## config.mk

```make
export PLATFORM = asap7
export DESIGN_NAME = oram_avalon_bridge
export DESIGN_NICKNAME = d
export VERILOG_FILES = /design/src/rtl/oram_pkg.sv /design/src/rtl/oram_byte_merge.sv /design/src/rtl/oram_avalon_bridge.sv
export SDC_FILE = /design/constraint.sdc
export NUM_CORES = 1
export LEC_CHECK = 0
export BUFFER_PORTS_ARGS = -buffer_cell BUFx4_ASAP7_75t_R
export CAP_MARGIN = 20
export CORE_ASPECT_RATIO = 0.6
export CORE_MARGIN = 2
export CORE_UTILIZATION = 57
export CORNER = BC
export DETAILED_ROUTE_END_ITERATION = 8
export PLACE_DENSITY = 0.93
export SLEW_MARGIN = 20
export SYNTH_ARGS = -nofsm -noshare
export SYNTH_HDL_FRONTEND = slang
export SYNTH_SLANG_ARGS = --single-unit
```

## constraint.sdc

```tcl
# times in ps, capacitances in fF
create_clock -name clock -period 431 [get_ports clock]
set_input_delay 43.1 -clock clock [delete_from_list [all_inputs] [get_ports clock]]
set_output_delay 43.1 -clock clock [all_outputs]
set_load 10 [all_outputs]
```

## src/rtl/oram_pkg.sv

```systemverilog
// Shared types and constants for the Avalon-MM front end of oram_module.
package oram_pkg;

    typedef enum logic [1:0] {
        ST_IDLE    = 2'd0,
        ST_RD_WAIT = 2'd1,
        ST_MERGE   = 2'd2,
        ST_WR_WAIT = 2'd3
    } oram_state_e;

    localparam logic [1:0] RESP_OKAY       = 2'b00;
    localparam logic [1:0] RESP_SLAVEERROR = 2'b10;

endpackage

```

## src/rtl/oram_byte_merge.sv

```systemverilog
// Holds the block read back during a read-modify-write and overlays the
// enabled write lanes on it.
module oram_byte_merge
    import oram_pkg::*;
#(
    parameter int BYTE_WIDTH     = 8,
    parameter int BYTES_PER_WORD = 4
) (
    input  logic                                       clk_i,
    input  logic                                       rst_i,
    input  logic                                       load_i,
    input  logic [BYTE_WIDTH*BYTES_PER_WORD-1:0]       r_value_i,
    input  logic [BYTES_PER_WORD-1:0]                  byteenable_i,
    input  logic [BYTES_PER_WORD-1:0][BYTE_WIDTH-1:0]  writedata_i,
    output logic [BYTES_PER_WORD-1:0][BYTE_WIDTH-1:0]  merged_o
);

    logic [BYTES_PER_WORD-1:0][BYTE_WIDTH-1:0] latched_q;

    always_ff @(posedge clk_i or posedge rst_i) begin
        if (rst_i) begin
            latched_q <= '0;
        end else if (load_i) begin
            latched_q <= r_value_i;
        end
    end

    always_comb begin
        merged_o = latched_q;
        for (int i = 0; i < BYTES_PER_WORD; i++) begin
            if (byteenable_i[i]) begin
                merged_o[i] = writedata_i[i];
            end
        end
    end

endmodule

```

## src/rtl/oram_avalon_bridge.sv

```systemverilog
// Avalon-MM slave bridge to oram_module: one outstanding request, byte-lane
// writes via read-modify-write, and a sticky watchdog on the ORAM response.
module oram_avalon_bridge
    import oram_pkg::*;
#(
    parameter int ADDRESS_WIDTH  = 4,
    parameter int BYTE_WIDTH     = 8,
    parameter int BYTES_PER_WORD = 4,
    parameter int MEMORY_SIZE    = 1 << ADDRESS_WIDTH,
    parameter int TREE_DEPTH     = $clog2(MEMORY_SIZE / BYTES_PER_WORD),
    parameter int TIMEOUT_CYCLES = 1024
) (
    input  logic                                       clock,
    input  logic                                       reset,
    input  logic [ADDRESS_WIDTH-1:0]                   avs_a_address,
    input  logic [BYTES_PER_WORD-1:0]                  avs_a_byteenable,
    input  logic                                       avs_a_read,
    input  logic                                       avs_a_write,
    input  logic [BYTES_PER_WORD-1:0][BYTE_WIDTH-1:0]  avs_a_writedata,
    output logic                                       avs_a_waitrequest,
    output logic [BYTES_PER_WORD-1:0][BYTE_WIDTH-1:0]  avs_a_readdata,
    output logic                                       avs_a_readdatavalid,
    output logic [1:0]                                 avs_a_response,
    output logic [TREE_DEPTH-1:0]                      rw_block_number,
    output logic [BYTE_WIDTH*BYTES_PER_WORD-1:0]       w_value,
    output logic                                       rw_indicator,
    output logic                                       input_ready,
    input  logic [BYTE_WIDTH*BYTES_PER_WORD-1:0]       r_value,
    input  logic                                       output_ready,
    output logic                                       timeout_error
);

    localparam int WORD_W = BYTE_WIDTH * BYTES_PER_WORD;
    localparam int CNT_W  = (TIMEOUT_CYCLES > 1) ? $clog2(TIMEOUT_CYCLES) : 1;
    localparam logic [CNT_W-1:0] CNT_LAST =
        CNT_W'((TIMEOUT_CYCLES > 0) ? TIMEOUT_CYCLES - 1 : 0);

    oram_state_e                                state_q;
    logic [TREE_DEPTH-1:0]                      blk_q;
    logic [BYTES_PER_WORD-1:0][BYTE_WIDTH-1:0]  wdata_q;
    logic [BYTES_PER_WORD-1:0]                  be_q;
    logic                                       rmw_q;
    logic [CNT_W-1:0]                           cnt_q;
    logic                                       waitreq_q;
    logic [BYTES_PER_WORD-1:0][BYTE_WIDTH-1:0]  rdata_q;
    logic                                       rdv_q;
    logic [1:0]                                 resp_q;
    logic [WORD_W-1:0]                          wval_q;
    logic                                       rwind_q;
    logic                                       irdy_q;
    logic                                       tmo_q;

    logic [BYTES_PER_WORD-1:0][BYTE_WIDTH-1:0]  merged;
    logic                                       merge_load;
    logic                                       timeout_hit;
    logic [TREE_DEPTH-1:0]                      addr_blk;

    // Only the block-number bits of the byte address reach the ORAM.
    assign addr_blk    = avs_a_address[ADDRESS_WIDTH-1 -: TREE_DEPTH];
    wire   unused_addr = ^avs_a_address[ADDRESS_WIDTH-TREE_DEPTH-1:0];

    assign timeout_hit = (TIMEOUT_CYCLES != 0) && (cnt_q == CNT_LAST);
    assign merge_load  = (state_q == ST_RD_WAIT) && output_ready && rmw_q;

    oram_byte_merge #(
        .BYTE_WIDTH     (BYTE_WIDTH),
        .BYTES_PER_WORD (BYTES_PER_WORD)
    ) u_merge (
        .clk_i        (clock),
        .rst_i        (reset),
        .load_i       (merge_load),
        .r_value_i    (r_value),
        .byteenable_i (be_q),
        .writedata_i  (wdata_q),
        .merged_o     (merged)
    );

    always_ff @(posedge clock or posedge reset) begin
        if (reset) begin
            state_q   <= ST_IDLE;
            blk_q     <= '0;
            wdata_q   <= '0;
            be_q      <= '0;
            rmw_q     <= 1'b0;
            cnt_q     <= '0;
            waitreq_q <= 1'b0;
            rdata_q   <= '0;
            rdv_q     <= 1'b0;
            resp_q    <= RESP_OKAY;
            wval_q    <= '0;
            rwind_q   <= 1'b0;
            irdy_q    <= 1'b0;
            tmo_q     <= 1'b0;
        end else begin
            irdy_q <= 1'b0;
            rdv_q  <= 1'b0;
            case (state_q)
                ST_IDLE: begin
                    // A simultaneous read/write is a write; be=0 writes are dropped.
                    if (avs_a_write) begin
                        if (avs_a_byteenable != '0) begin
                            blk_q     <= addr_blk;
                            wdata_q   <= avs_a_writedata;
                            be_q      <= avs_a_byteenable;
                            cnt_q     <= '0;
                            waitreq_q <= 1'b1;
                            irdy_q    <= 1'b1;
                            if (&avs_a_byteenable) begin
                                wval_q  <= avs_a_writedata;
                                rwind_q <= 1'b1;
                                rmw_q   <= 1'b0;
                                state_q <= ST_WR_WAIT;
                            end else begin
                                rwind_q <= 1'b0;
                                rmw_q   <= 1'b1;
                                state_q <= ST_RD_WAIT;
                            end
                        end
                    end else if (avs_a_read) begin
                        blk_q     <= addr_blk;
                        cnt_q     <= '0;
                        waitreq_q <= 1'b1;
                        irdy_q    <= 1'b1;
                        rwind_q   <= 1'b0;
                        rmw_q     <= 1'b0;
                        state_q   <= ST_RD_WAIT;
                    end
                end
                ST_RD_WAIT: begin
                    if (output_ready) begin
                        if (rmw_q) begin
                            state_q <= ST_MERGE;
                        end else begin
                            state_q   <= ST_IDLE;
                            waitreq_q <= 1'b0;
                            rdv_q     <= 1'b1;
                            rdata_q   <= r_value;
                            resp_q    <= RESP_OKAY;
                        end
                    end else if (timeout_hit) begin
                        tmo_q     <= 1'b1;
                        state_q   <= ST_IDLE;
                        waitreq_q <= 1'b0;
                        if (!rmw_q) begin
                            rdv_q   <= 1'b1;
                            rdata_q <= '0;
                            resp_q  <= RESP_SLAVEERROR;
                        end
                    end else begin
                        cnt_q <= cnt_q + 1'b1;
                    end
                end
                ST_MERGE: begin
                    wval_q  <= merged;
                    rwind_q <= 1'b1;
                    irdy_q  <= 1'b1;
                    cnt_q   <= '0;
                    state_q <= ST_WR_WAIT;
                end
                ST_WR_WAIT: begin
                    if (output_ready) begin
                        state_q   <= ST_IDLE;
                        waitreq_q <= 1'b0;
                    end else if (timeout_hit) begin
                        tmo_q     <= 1'b1;
                        state_q   <= ST_IDLE;
                        waitreq_q <= 1'b0;
                    end else begin
                        cnt_q <= cnt_q + 1'b1;
                    end
                end
                default: state_q <= ST_IDLE;
            endcase
        end
    end

    assign avs_a_waitrequest   = waitreq_q;
    assign avs_a_readdata      = rdata_q;
    assign avs_a_readdatavalid = rdv_q;
    assign avs_a_response      = resp_q;
    assign rw_block_number     = blk_q;
    assign w_value             = wval_q;
    assign rw_indicator        = rwind_q;
    assign input_ready         = irdy_q;
    assign timeout_error       = tmo_q;

endmodule

```

==> run metrics, run 1 <==
Max IR drop VDD 5.68 mV; final hold violations 0; CP Cell Sequence BUFx3 -> AND3x1 -> NAND2x2 -> NAND2x1 -> OA21x2; Crit Path Max Fanout 68; Synth cell types 31; maximum clock frequency 3.32 GHz; # rows 39; R2R Path End wdata_q[29]; Num Clock Sinks 153; Nets 1,113; Hold EP wdata_q[31]; Final HPWL DP 1860 µm; Num CTS Buffers 17; static leakage 0.0681 µW; Reg2Reg Depth 5; via/cell ratio 7.23; syn avg cell area 0.154 µm²; via count 8,153; initial drt markers 296; Slowest-stage cell, CP NAND2x2; # setup viols final 0; Cell Area, Placed 130 µm²; Antenna Cells 0; share of cells above drive strength 1 0.399; gr ovfl total 0; final instance area 139 µm²; vias in the first global route 7,020; Area Overhead vs Synth 27.3%; Starting Density 0.583; RSZ-0062 raised after global routing no; Hold/Removal Path Class primary input to flop; Clock Path Buffers 2; port buffer count 146; Yosys Warn Count 1; Detailed Route WL 2560 µm; Worst-Margin Slew 235 ps; I/O pin cnt 150; aggregate global-route resource usage 0.0957; Final Max Slew Viols 0; #FFs+latches synth 153; first-pass GRT wire length 3920 µm; overall die width 21.9 µm; DRC 0; largest net degree at the start of global routing 109; minimum clock period 301 ps; die area 322 µm²; number of max-cap violations 0; fraction of the cycle the final worst path needs 0.698; CORE AREA 187 µm²; Worst-Skew Late Latency 63 ps; critical path's top delay family simple AND/OR/NAND/NOR gates; status finished, final reports clean; Worst-path clk slew 12 ps; Buf/Inv on CP 1; critical path type flop to flop; post-route setup TNS 0 ps; Worst Path Arrival 348 ps; Pwr Density 22,100 mW/mm²; TritonCTS clock tree done; Die Height 14.7 µm; Crit. Startpoint state_q[1]; synthesized area 109 µm²; RePlAce Congestion 0.576; Crit path largest cell delay 71 ps; CTS H-Tree Depth 4; sequential fraction of the synthesis area 0.532; Slew HR 0.265; WP data required 478 ps; number of detailed-route iterations in the first pass 4; Crit. End Element flop; Hold Crit Depth 2; HP Start avs_a_writedata[31]; clock skew 3.83 ps; Syn Inst Count 707; Routed Antenna Nets 0; CTS Root Cell BUFx4; Worst setup SP type flop; R2R Path Start state_q[1]; DR WL/cell 2.28 µm; R2R Setup Slk 130 ps
how the worst max path moves through the flow:
| stage | to | slack (ps) | cells after the start |
|---|---|---|---|
| 4_1_cts | w_value[26] | 132 | 6 |
| 5_1_grt | w_value[5] | 121 | 6 |
| 2_1_floorplan | avs_a_readdata[0] | 101 | 1 |
| 3_3_place_gp | w_value[1] | 139 | 6 |
| 6_report | wdata_q[29] | 130 | 5 |
| 3_5_place_dp | w_value[26] | 134 | 6 |
flip-flops by register name (all words and copies together), names as in the netlist, 2 cells and up:
register	cells
state_q	2
avs_a_readdata	32
u_merge.latched_q	32
cnt_q	10
be_q	4
w_value	32
wdata_q	32
rw_block_number	2
cells by family after synthesis:
| logic type | after synthesis | synth area share |
|---|---|---|
| AO/OA/AOI/OAI | 262 | 0.272 |
| flip-flops | 153 | 0.532 |
| buffers and inverters | 146 | 0.0741 |
| AND/OR/NAND/NOR | 144 | 0.121 |
| other | 2 | 0.000802 |
where the power goes:
part | leakage, µW | internal [µW] | switching [µW] | total [µW]
sequential | 0.0183 | 891 | 191 | 1080
combinational | 0.0451 | 630 | 845 | 1470
clock | 0.00461 | 289 | 215 | 504
synthesized netlist by cell type:
| library cell | number | area [µm²] |
|---|---|---|
| DFFASRHQNx1 | 153 | 58.0 |
| INVx1 | 98 | 4.29 |
| OA21x2 | 73 | 7.45 |
| NAND2x1 | 70 | 6.12 |
| BUFx2 | 44 | 3.21 |
| AO21x1 | 41 | 3.59 |
| AND2x2 | 36 | 3.15 |
| OAI21x1 | 36 | 4.20 |
| AOI21x1 | 34 | 3.97 |
| OA211x2 | 34 | 3.97 |
| AO22x2 | 27 | 3.94 |
| AND4x1 | 6 | 0.612 |
| AO221x1 | 6 | 0.875 |
| AO22x1 | 6 | 0.787 |
| NOR2x1 | 6 | 0.525 |
| OR4x1 | 6 | 0.612 |
| BUFx6f | 4 | 0.583 |
| OR2x2 | 4 | 0.350 |
| AND3x1 | 3 | 0.262 |
| AND5x1 | 3 | 0.350 |
| OR3x1 | 3 | 0.262 |
| OR5x1 | 3 | 0.350 |
| NOR3x1 | 2 | 0.321 |
| OA31x2 | 2 | 0.437 |
| AOI211x1 | 1 | 0.175 |
| NAND3x1 | 1 | 0.160 |
| OA22x2 | 1 | 0.146 |
| OAI22x1 | 1 | 0.146 |
| OR4x2 | 1 | 0.117 |
| TIEHIx1 | 1 | 0.0437 |
| TIELOx1 | 1 | 0.0437 |
area by class of cell:
| class | instances | area (µm²) |
|---|---|---|
| inverter | 98 | 4.32 |
| clock inverter | 9 | 0.758 |
| fill | 851 | 48.3 |
| timing repair buffer | 206 | 19.4 |
| clock buffer | 23 | 4.33 |
| sequential | 153 | 58.0 |
| tie | 154 | 6.74 |
| multi-input combinational | 406 | 42.9 |
| tap | 78 | 2.27 |
repair_timing:
| item | in CTS | in global routing |
|---|---|---|
| hold endpoints to repair | 45 | 23 |
| resized for setup | 0 | 0 |
| setup buffers | 0 | 0 |
| hold buffers | 32 | 21 |
layout by cell type, fill, tap and decap left out, drive strengths merged:
cell       count
AO221          6
AOI211         1
NOR2           6
OA31           2
AND4           6
OA22           1
NOR3           2
NAND2         70
AND2          36
OR5            3
INV          107
NAND3          1
TIELO          1
OR4            7
OAI22          1
AND5           3
DFFASRHQN    153
OA21          73
TIEHI        153
AND3           3
AO21          41
BUF          229
OR2            4
OR3            3
AOI21         34
OAI21         36
OA211         34
AO22          33
routing by layer:
layer / GRT usage / share of wire / vias to the layer above / wire, µm
M2: 0.232 / 0.35 / 4350 / 886
M5: 0.0311 / 0.040 / 0 / 103
M3: 0.161 / 0.42 / 812 / 1080
M7: 0 / 0 / - / 0
M6: 0 / 0 / 0 / 0
M4: 0.0512 / 0.19 / 104 / 489
M1: - / - / 2887 / -
metrics by stage:
step,utilization,hold WS [ps],setup WS (ps),std cells,total power (µW)
after floorplan,-,35.9,101,859,2240
after global placement,0.694,39.2,139,1042,2530
after detailed placement,0.694,39.5,134,1042,2550
after CTS,0.734,0.220,132,1106,3050
after global routing,0.742,0.00830,121,1127,3140
final,0.742,2.27,130,1127,3060
Note: power is estimated with default switching activity, not from simulation.
==> run 2: changes to the inputs <==
- CORE_UTILIZATION: 57 -> 51
- PLACE_DENSITY: 0.93 -> 0.89
- clock period: 431 -> 265 ps (I/O delays scaled with it)
==> run metrics, run 2 (same netlist as run 1, synthesis figures left out) <==
DP Worst Slack 31.3 ps (was 134 ps); Antenna Cells 0 (unchanged); Hold EP avs_a_readdata[3] (was wdata_q[31]); via count 8,597 (was 8,153); number of detailed-route iterations in the first pass 4 (unchanged); CTS H-Tree Depth 4 (unchanged); Num CTS Buffers 17 (unchanged); clock network fraction of design power 0.172 (was 0.165); TritonCTS clock tree done (unchanged); Seq pwr share 0.345 (was 0.354); most frequent cells in the layout DFFASRHQNx1, TIEHIx1, BUFx4, BUFx2, INVx1 (was DFFASRHQNx1, TIEHIx1, BUFx4, INVx1, OA21x2); switching power 2060 µW (was 1250 µW); DRC 0 (unchanged); overall die width 22.9 µm (was 21.9 µm); busiest metal layer after global routing M2 (unchanged); I/O pin cnt 150 (unchanged); largest net degree at the start of global routing 64 (was 109); Max IR drop VDD 10.5 mV (was 5.68 mV); final hold violations 0 (unchanged); critical path type flop to flop (unchanged); minimum clock period 240 ps (was 301 ps); initial drt markers 290 (was 296); CTS Root Cell BUFx4 (unchanged); vias in the first global route 7,772 (was 7,020); Clock Path Buffers 2 (unchanged); Die Height 15.3 µm (was 14.7 µm); Final WS setup 25.4 ps (was 130 ps); post-route setup TNS 0 ps (unchanged); share of cells above drive strength 1 0.453 (was 0.399); Worst Path Arrival 287 ps (was 348 ps); DR WL/cell 2.26 µm (was 2.28 µm); Slew HR 0.621 (was 0.265); static leakage 0.0745 µW (was 0.0681 µW); Pwr Density 34,600 mW/mm² (was 22,100 mW/mm²); WP data required 312 ps (was 478 ps); RePlAce Congestion 0.567 (was 0.576); Crit Path Max Fanout 14 (was 68); maximum clock frequency 4.17 GHz (was 3.32 GHz); via/cell ratio 6.97 (was 7.23); post-layout util 0.709 (was 0.742); Post-CTS Setup Inserts 0 (unchanged); GRT M4 Usage 0.0427 (was 0.0512); Starting Density 0.524 (was 0.583); RSZ-0062 raised after global routing no (unchanged); M2 Use GR 0.239 (was 0.232); Crit. End Element flop (unchanged); R2R Setup Slk 25 ps (was 130 ps); gr ovfl total 0 (unchanged); R2R Path Start cnt_q[7] (was state_q[1]); port buffer count 146 (unchanged); Num Clock Sinks 153 (unchanged); Logic pwr share 0.483 (was 0.482); Hold/Removal Path Class primary input to flop (unchanged); status finished, final reports clean (unchanged); HP Start r_value[3] (was avs_a_writedata[31]); Int Pwr 3030 µW (was 1810 µW); Worst-Margin Slew 121 ps (was 235 ps); Worst setup SP type flop (unchanged); sw frac 0.405 (was 0.409); GRT M3 Usage 0.170 (was 0.161); die area 351 µm² (was 322 µm²); R2R Path End avs_a_response[1] (was wdata_q[29]); CORE AREA 208 µm² (was 187 µm²); Nets 1,216 (was 1,113); Reg2Reg Depth 5 (unchanged); number of max-cap violations 0 (unchanged); clock skew 4.01 ps (was 3.83 ps); Worst-Skew Late Latency 64 ps (was 63 ps); WHS 4.66 ps (was 2.27 ps); first-pass GRT wire length 4340 µm (was 3920 µm); Final Max Slew Viols 0 (unchanged); Routed Antenna Nets 0 (unchanged); # rows 41 (was 39); aggregate global-route resource usage 0.0972 (was 0.0957); Area Overhead vs Synth 35.2% (was 27.3%); Detailed Route WL 2790 µm (was 2560 µm); Worst-path clk slew 14 ps (was 12 ps); fraction of the cycle the final worst path needs 0.904 (was 0.698); Final HPWL DP 1980 µm (was 1860 µm); Hold Crit Depth 4 (was 2); # setup viols final 0 (unchanged)
[run 2: cell count changes in the layout (fill, tap and decap cells not counted), moves of 3 or more]
cell / previous run / this run
BUFx12: 2 / 5
BUFx2: 55 / 146
BUFx3: 6 / 11
BUFx6f: 1 / 8
INVx3: 6 / 3
[run 2: stage by stage]
step,std cells,total power (µW),area [µm²]
after global placement,1058,4140,131
after floorplan,859,3630,116
after global routing,1234,5240,147
final,1234,5100,147
after CTS,1234,5090,147
after detailed placement,1058,4170,131
[run 2: worst max-delay path, cell delays in order (launching register included)]
cell and delay [ps]:
DFFASRHQNx1 53, OR5x1 47, OA31x2 30, OR4x2 51, BUFx3 28, AOI21x1 10
[run 2: how the worst max path moves through the flow]
stage | slack [ps] | startpoint | end
finish | 25 | cnt_q[7] | avs_a_response[1]
global route | 21 | cnt_q[3] | avs_a_response[1]
CTS | 28 | cnt_q[3] | avs_a_response[1]
detailed placement | 31 | cnt_q[3] | avs_a_response[1]
global placement | 34 | cnt_q[3] | avs_a_readdata[27]
floorplan | 56 | cnt_q[5] | avs_a_readdata[24]
[run 2: power groups by stage]
stage               Sequential [µW]  Combinational, µW  Clock, µW
CTS                            1750               2460        882
finish                         1760               2460        878
floorplan                      1700               1930          0
global route                   1780               2550        909
detailed placement             1770               2410          0
global placement               1760               2380          0
[run 2: area by class of cell]
| class | instances | area, µm² |
|---|---|---|
| tap | 82 | 2.39 |
| inverter | 98 | 4.32 |
| clock inverter | 7 | 0.627 |
| timing repair buffer | 309 | 27.5 |
| clock buffer | 25 | 4.86 |
| tie | 154 | 6.74 |
| multi-input combinational | 406 | 42.9 |
| fill | 960 | 60.6 |
| sequential | 153 | 58.0 |
[run 2: layer usage]
metal  wire length, µm  vias to the layer above  part of all wire
M7                   0                        -                 0
M1                   -                     3093                 -
M2                1020                     4626              0.37
M4                 462                       90              0.17
M3                1200                      788              0.43
M5                 104                        0             0.037
M6                   0                        0                 0
[run 2: what timing repair did]
item                                   in CTS  in global routing
gates resized for setup                     0                  0
endpoints found under the hold margin     176                  0
hold buffers                              144                  0
==> run 3: changes to the inputs <==
- CORE_ASPECT_RATIO: 0.6 -> default
==> run metrics, run 3 (same netlist as run 1, synthesis figures left out) <==
status finished, final reports clean (unchanged); Antenna Cells 0 (unchanged); aggregate global-route resource usage 0.0909 (was 0.0972); final hold violations 0 (unchanged); TritonCTS clock tree done (unchanged); Num CTS Buffers 17 (unchanged); CORE AREA 208 µm² (about the same); # rows 53 (was 41); I/O pin cnt 150 (unchanged); DP Worst Slack 44.9 ps (was 31.3 ps); sw frac 0.400 (was 0.405); Crit. End Element flop (unchanged); maximum clock frequency 4.20 GHz (was 4.17 GHz); Clock Path Buffers 2 (unchanged); dpl cells 1,086 (was 1,058); WP data required 320 ps (was 312 ps); switching power 2010 µW (was 2060 µW); post-layout util 0.712 (was 0.709); CTS Root Cell BUFx4 (unchanged); Logic pwr share 0.488 (was 0.483); Non-Filler Instances 1,257 (was 1,234); Pwr Density 34,000 mW/mm² (was 34,600 mW/mm²); Starting Density 0.525 (was 0.524); Final WS setup 26.6 ps (was 25.4 ps); via/cell ratio 6.76 (was 6.97); most frequent cells in the layout DFFASRHQNx1, TIEHIx1, BUFx4, BUFx2, INVx1 (unchanged); Worst-Skew Late Latency 62 ps (was 64 ps); Final HPWL DP 1840 µm (was 1980 µm); Worst setup SP type flop (unchanged); critical path type flop to flop (unchanged); share of cells above drive strength 1 0.453 (about the same); die area 347 µm² (was 351 µm²); clock skew 3.62 ps (was 4.01 ps); Nets 1,217 (was 1,216); Seq pwr share 0.348 (was 0.345); Max IR drop VDD 9.41 mV (was 10.5 mV); Slew HR 0.519 (was 0.621); fraction of the cycle the final worst path needs 0.899 (was 0.904); first-pass GRT wire length 4100 µm (was 4340 µm); Worst-Margin Slew 154 ps (was 121 ps); Crit Path Max Fanout 34 (was 14); Die Height 18.6 µm (was 15.3 µm); port buffer count 146 (unchanged); Int Pwr 3020 µW (was 3030 µW); number of detailed-route iterations in the first pass 4 (unchanged); CTS H-Tree Depth 4 (unchanged); post-route setup TNS 0 ps (unchanged); largest net degree at the start of global routing 57 (was 64); # setup viols final 0 (unchanged); static leakage 0.0746 µW (was 0.0745 µW); Area Overhead vs Synth 35.8% (was 35.2%); initial drt markers 218 (was 290); Worst Path Arrival 294 ps (was 287 ps); Worst-path clk slew 13 ps (was 14 ps); RePlAce Congestion 0.575 (was 0.567); RSZ-0062 raised after global routing no (unchanged); vias in the first global route 7,814 (was 7,772); post-cts sizing count 0 (unchanged); DR WL/cell 2.07 µm (was 2.26 µm); Num Clock Sinks 153 (unchanged); Hold/Removal Path Class primary input to flop (unchanged); DRC 0 (unchanged); Routed Antenna Nets 0 (unchanged); number of max-cap violations 0 (unchanged); overall die width 18.6 µm (was 22.9 µm); Final Max Slew Viols 0 (unchanged); Post-CTS Setup Inserts 0 (unchanged); minimum clock period 238 ps (was 240 ps); clock network fraction of design power 0.165 (was 0.172); gr ovfl total 0 (unchanged); Detailed Route WL 2600 µm (was 2790 µm); via count 8,501 (was 8,597)
==> run 3: layout make-up <==
| class | instances | area, µm² |
|---|---|---|
| fill | 932 | 59.8 |
| sequential | 153 | 58.0 |
| multi-input combinational | 406 | 42.9 |
| timing repair buffer | 310 | 27.9 |
| tie | 154 | 6.74 |
| clock buffer | 25 | 4.74 |
| inverter | 98 | 4.32 |
| tap | 106 | 3.09 |
| clock inverter | 5 | 0.394 |
==> run 3: final timing paths <==
path | from | end | slack (ps) | cells after the start
worst max-delay path | cnt_q[3] | avs_a_readdata[14] | 27 | 5
worst min-delay path | avs_a_address[2] | rw_block_number[0] | 2 | 5
worst max register to register | cnt_q[3] | avs_a_readdata[14] | 27 | 5
worst min register to register | timeout_error | timeout_error | 37 | 1
max in group asynchronous | reset | cnt_q[7] | 174 | 4
min in group asynchronous | reset | avs_a_readdata[8] | 6 | 3
==> run 3: critical path, cell delays in order, from the launching register on <==
cell         delay (ps)
DFFASRHQNx1          56
OR5x1                43
OA31x2               30
OR4x2                35
BUFx6f               17
AO22x2               29
==> run 3: through the flow <==
stage | total power [µW] | instance area (µm²) | hold slack (ps)
after floorplan | 3630 | 116 | 28.3
after global placement | 4130 | 133 | 37.4
after detailed placement | 4160 | 133 | 38.7
after CTS | 5030 | 148 | 1.36
after global routing | 5160 | 148 | 0.429
final | 5030 | 148 | 2.03
==> run 3: power groups by stage <==
| stage | Combinational (µW) | Sequential, µW | Clock (µW) |
|---|---|---|---|
| floorplan | 1930 | 1700 | 0 |
| global placement | 2370 | 1750 | 0 |
| detailed placement | 2400 | 1760 | 0 |
| CTS | 2450 | 1740 | 832 |
| global route | 2540 | 1770 | 856 |
| finish | 2450 | 1750 | 829 |
==> run 3: metal layers <==
metal | up-vias | track usage | wire length, µm
M7 | - | 0 | 0
M5 | 0 | 0.0344 | 145
M3 | 754 | 0.177 | 1220
M1 | 3093 | - | -
M2 | 4543 | 0.205 | 892
M4 | 111 | 0.0314 | 336
M6 | 0 | 0 | 0
==> run 3: timing repair <==
action	CTS	global route
hold endpoints to repair	157	0
endpoints found under the setup margin	0	0
hold buffers	141	0
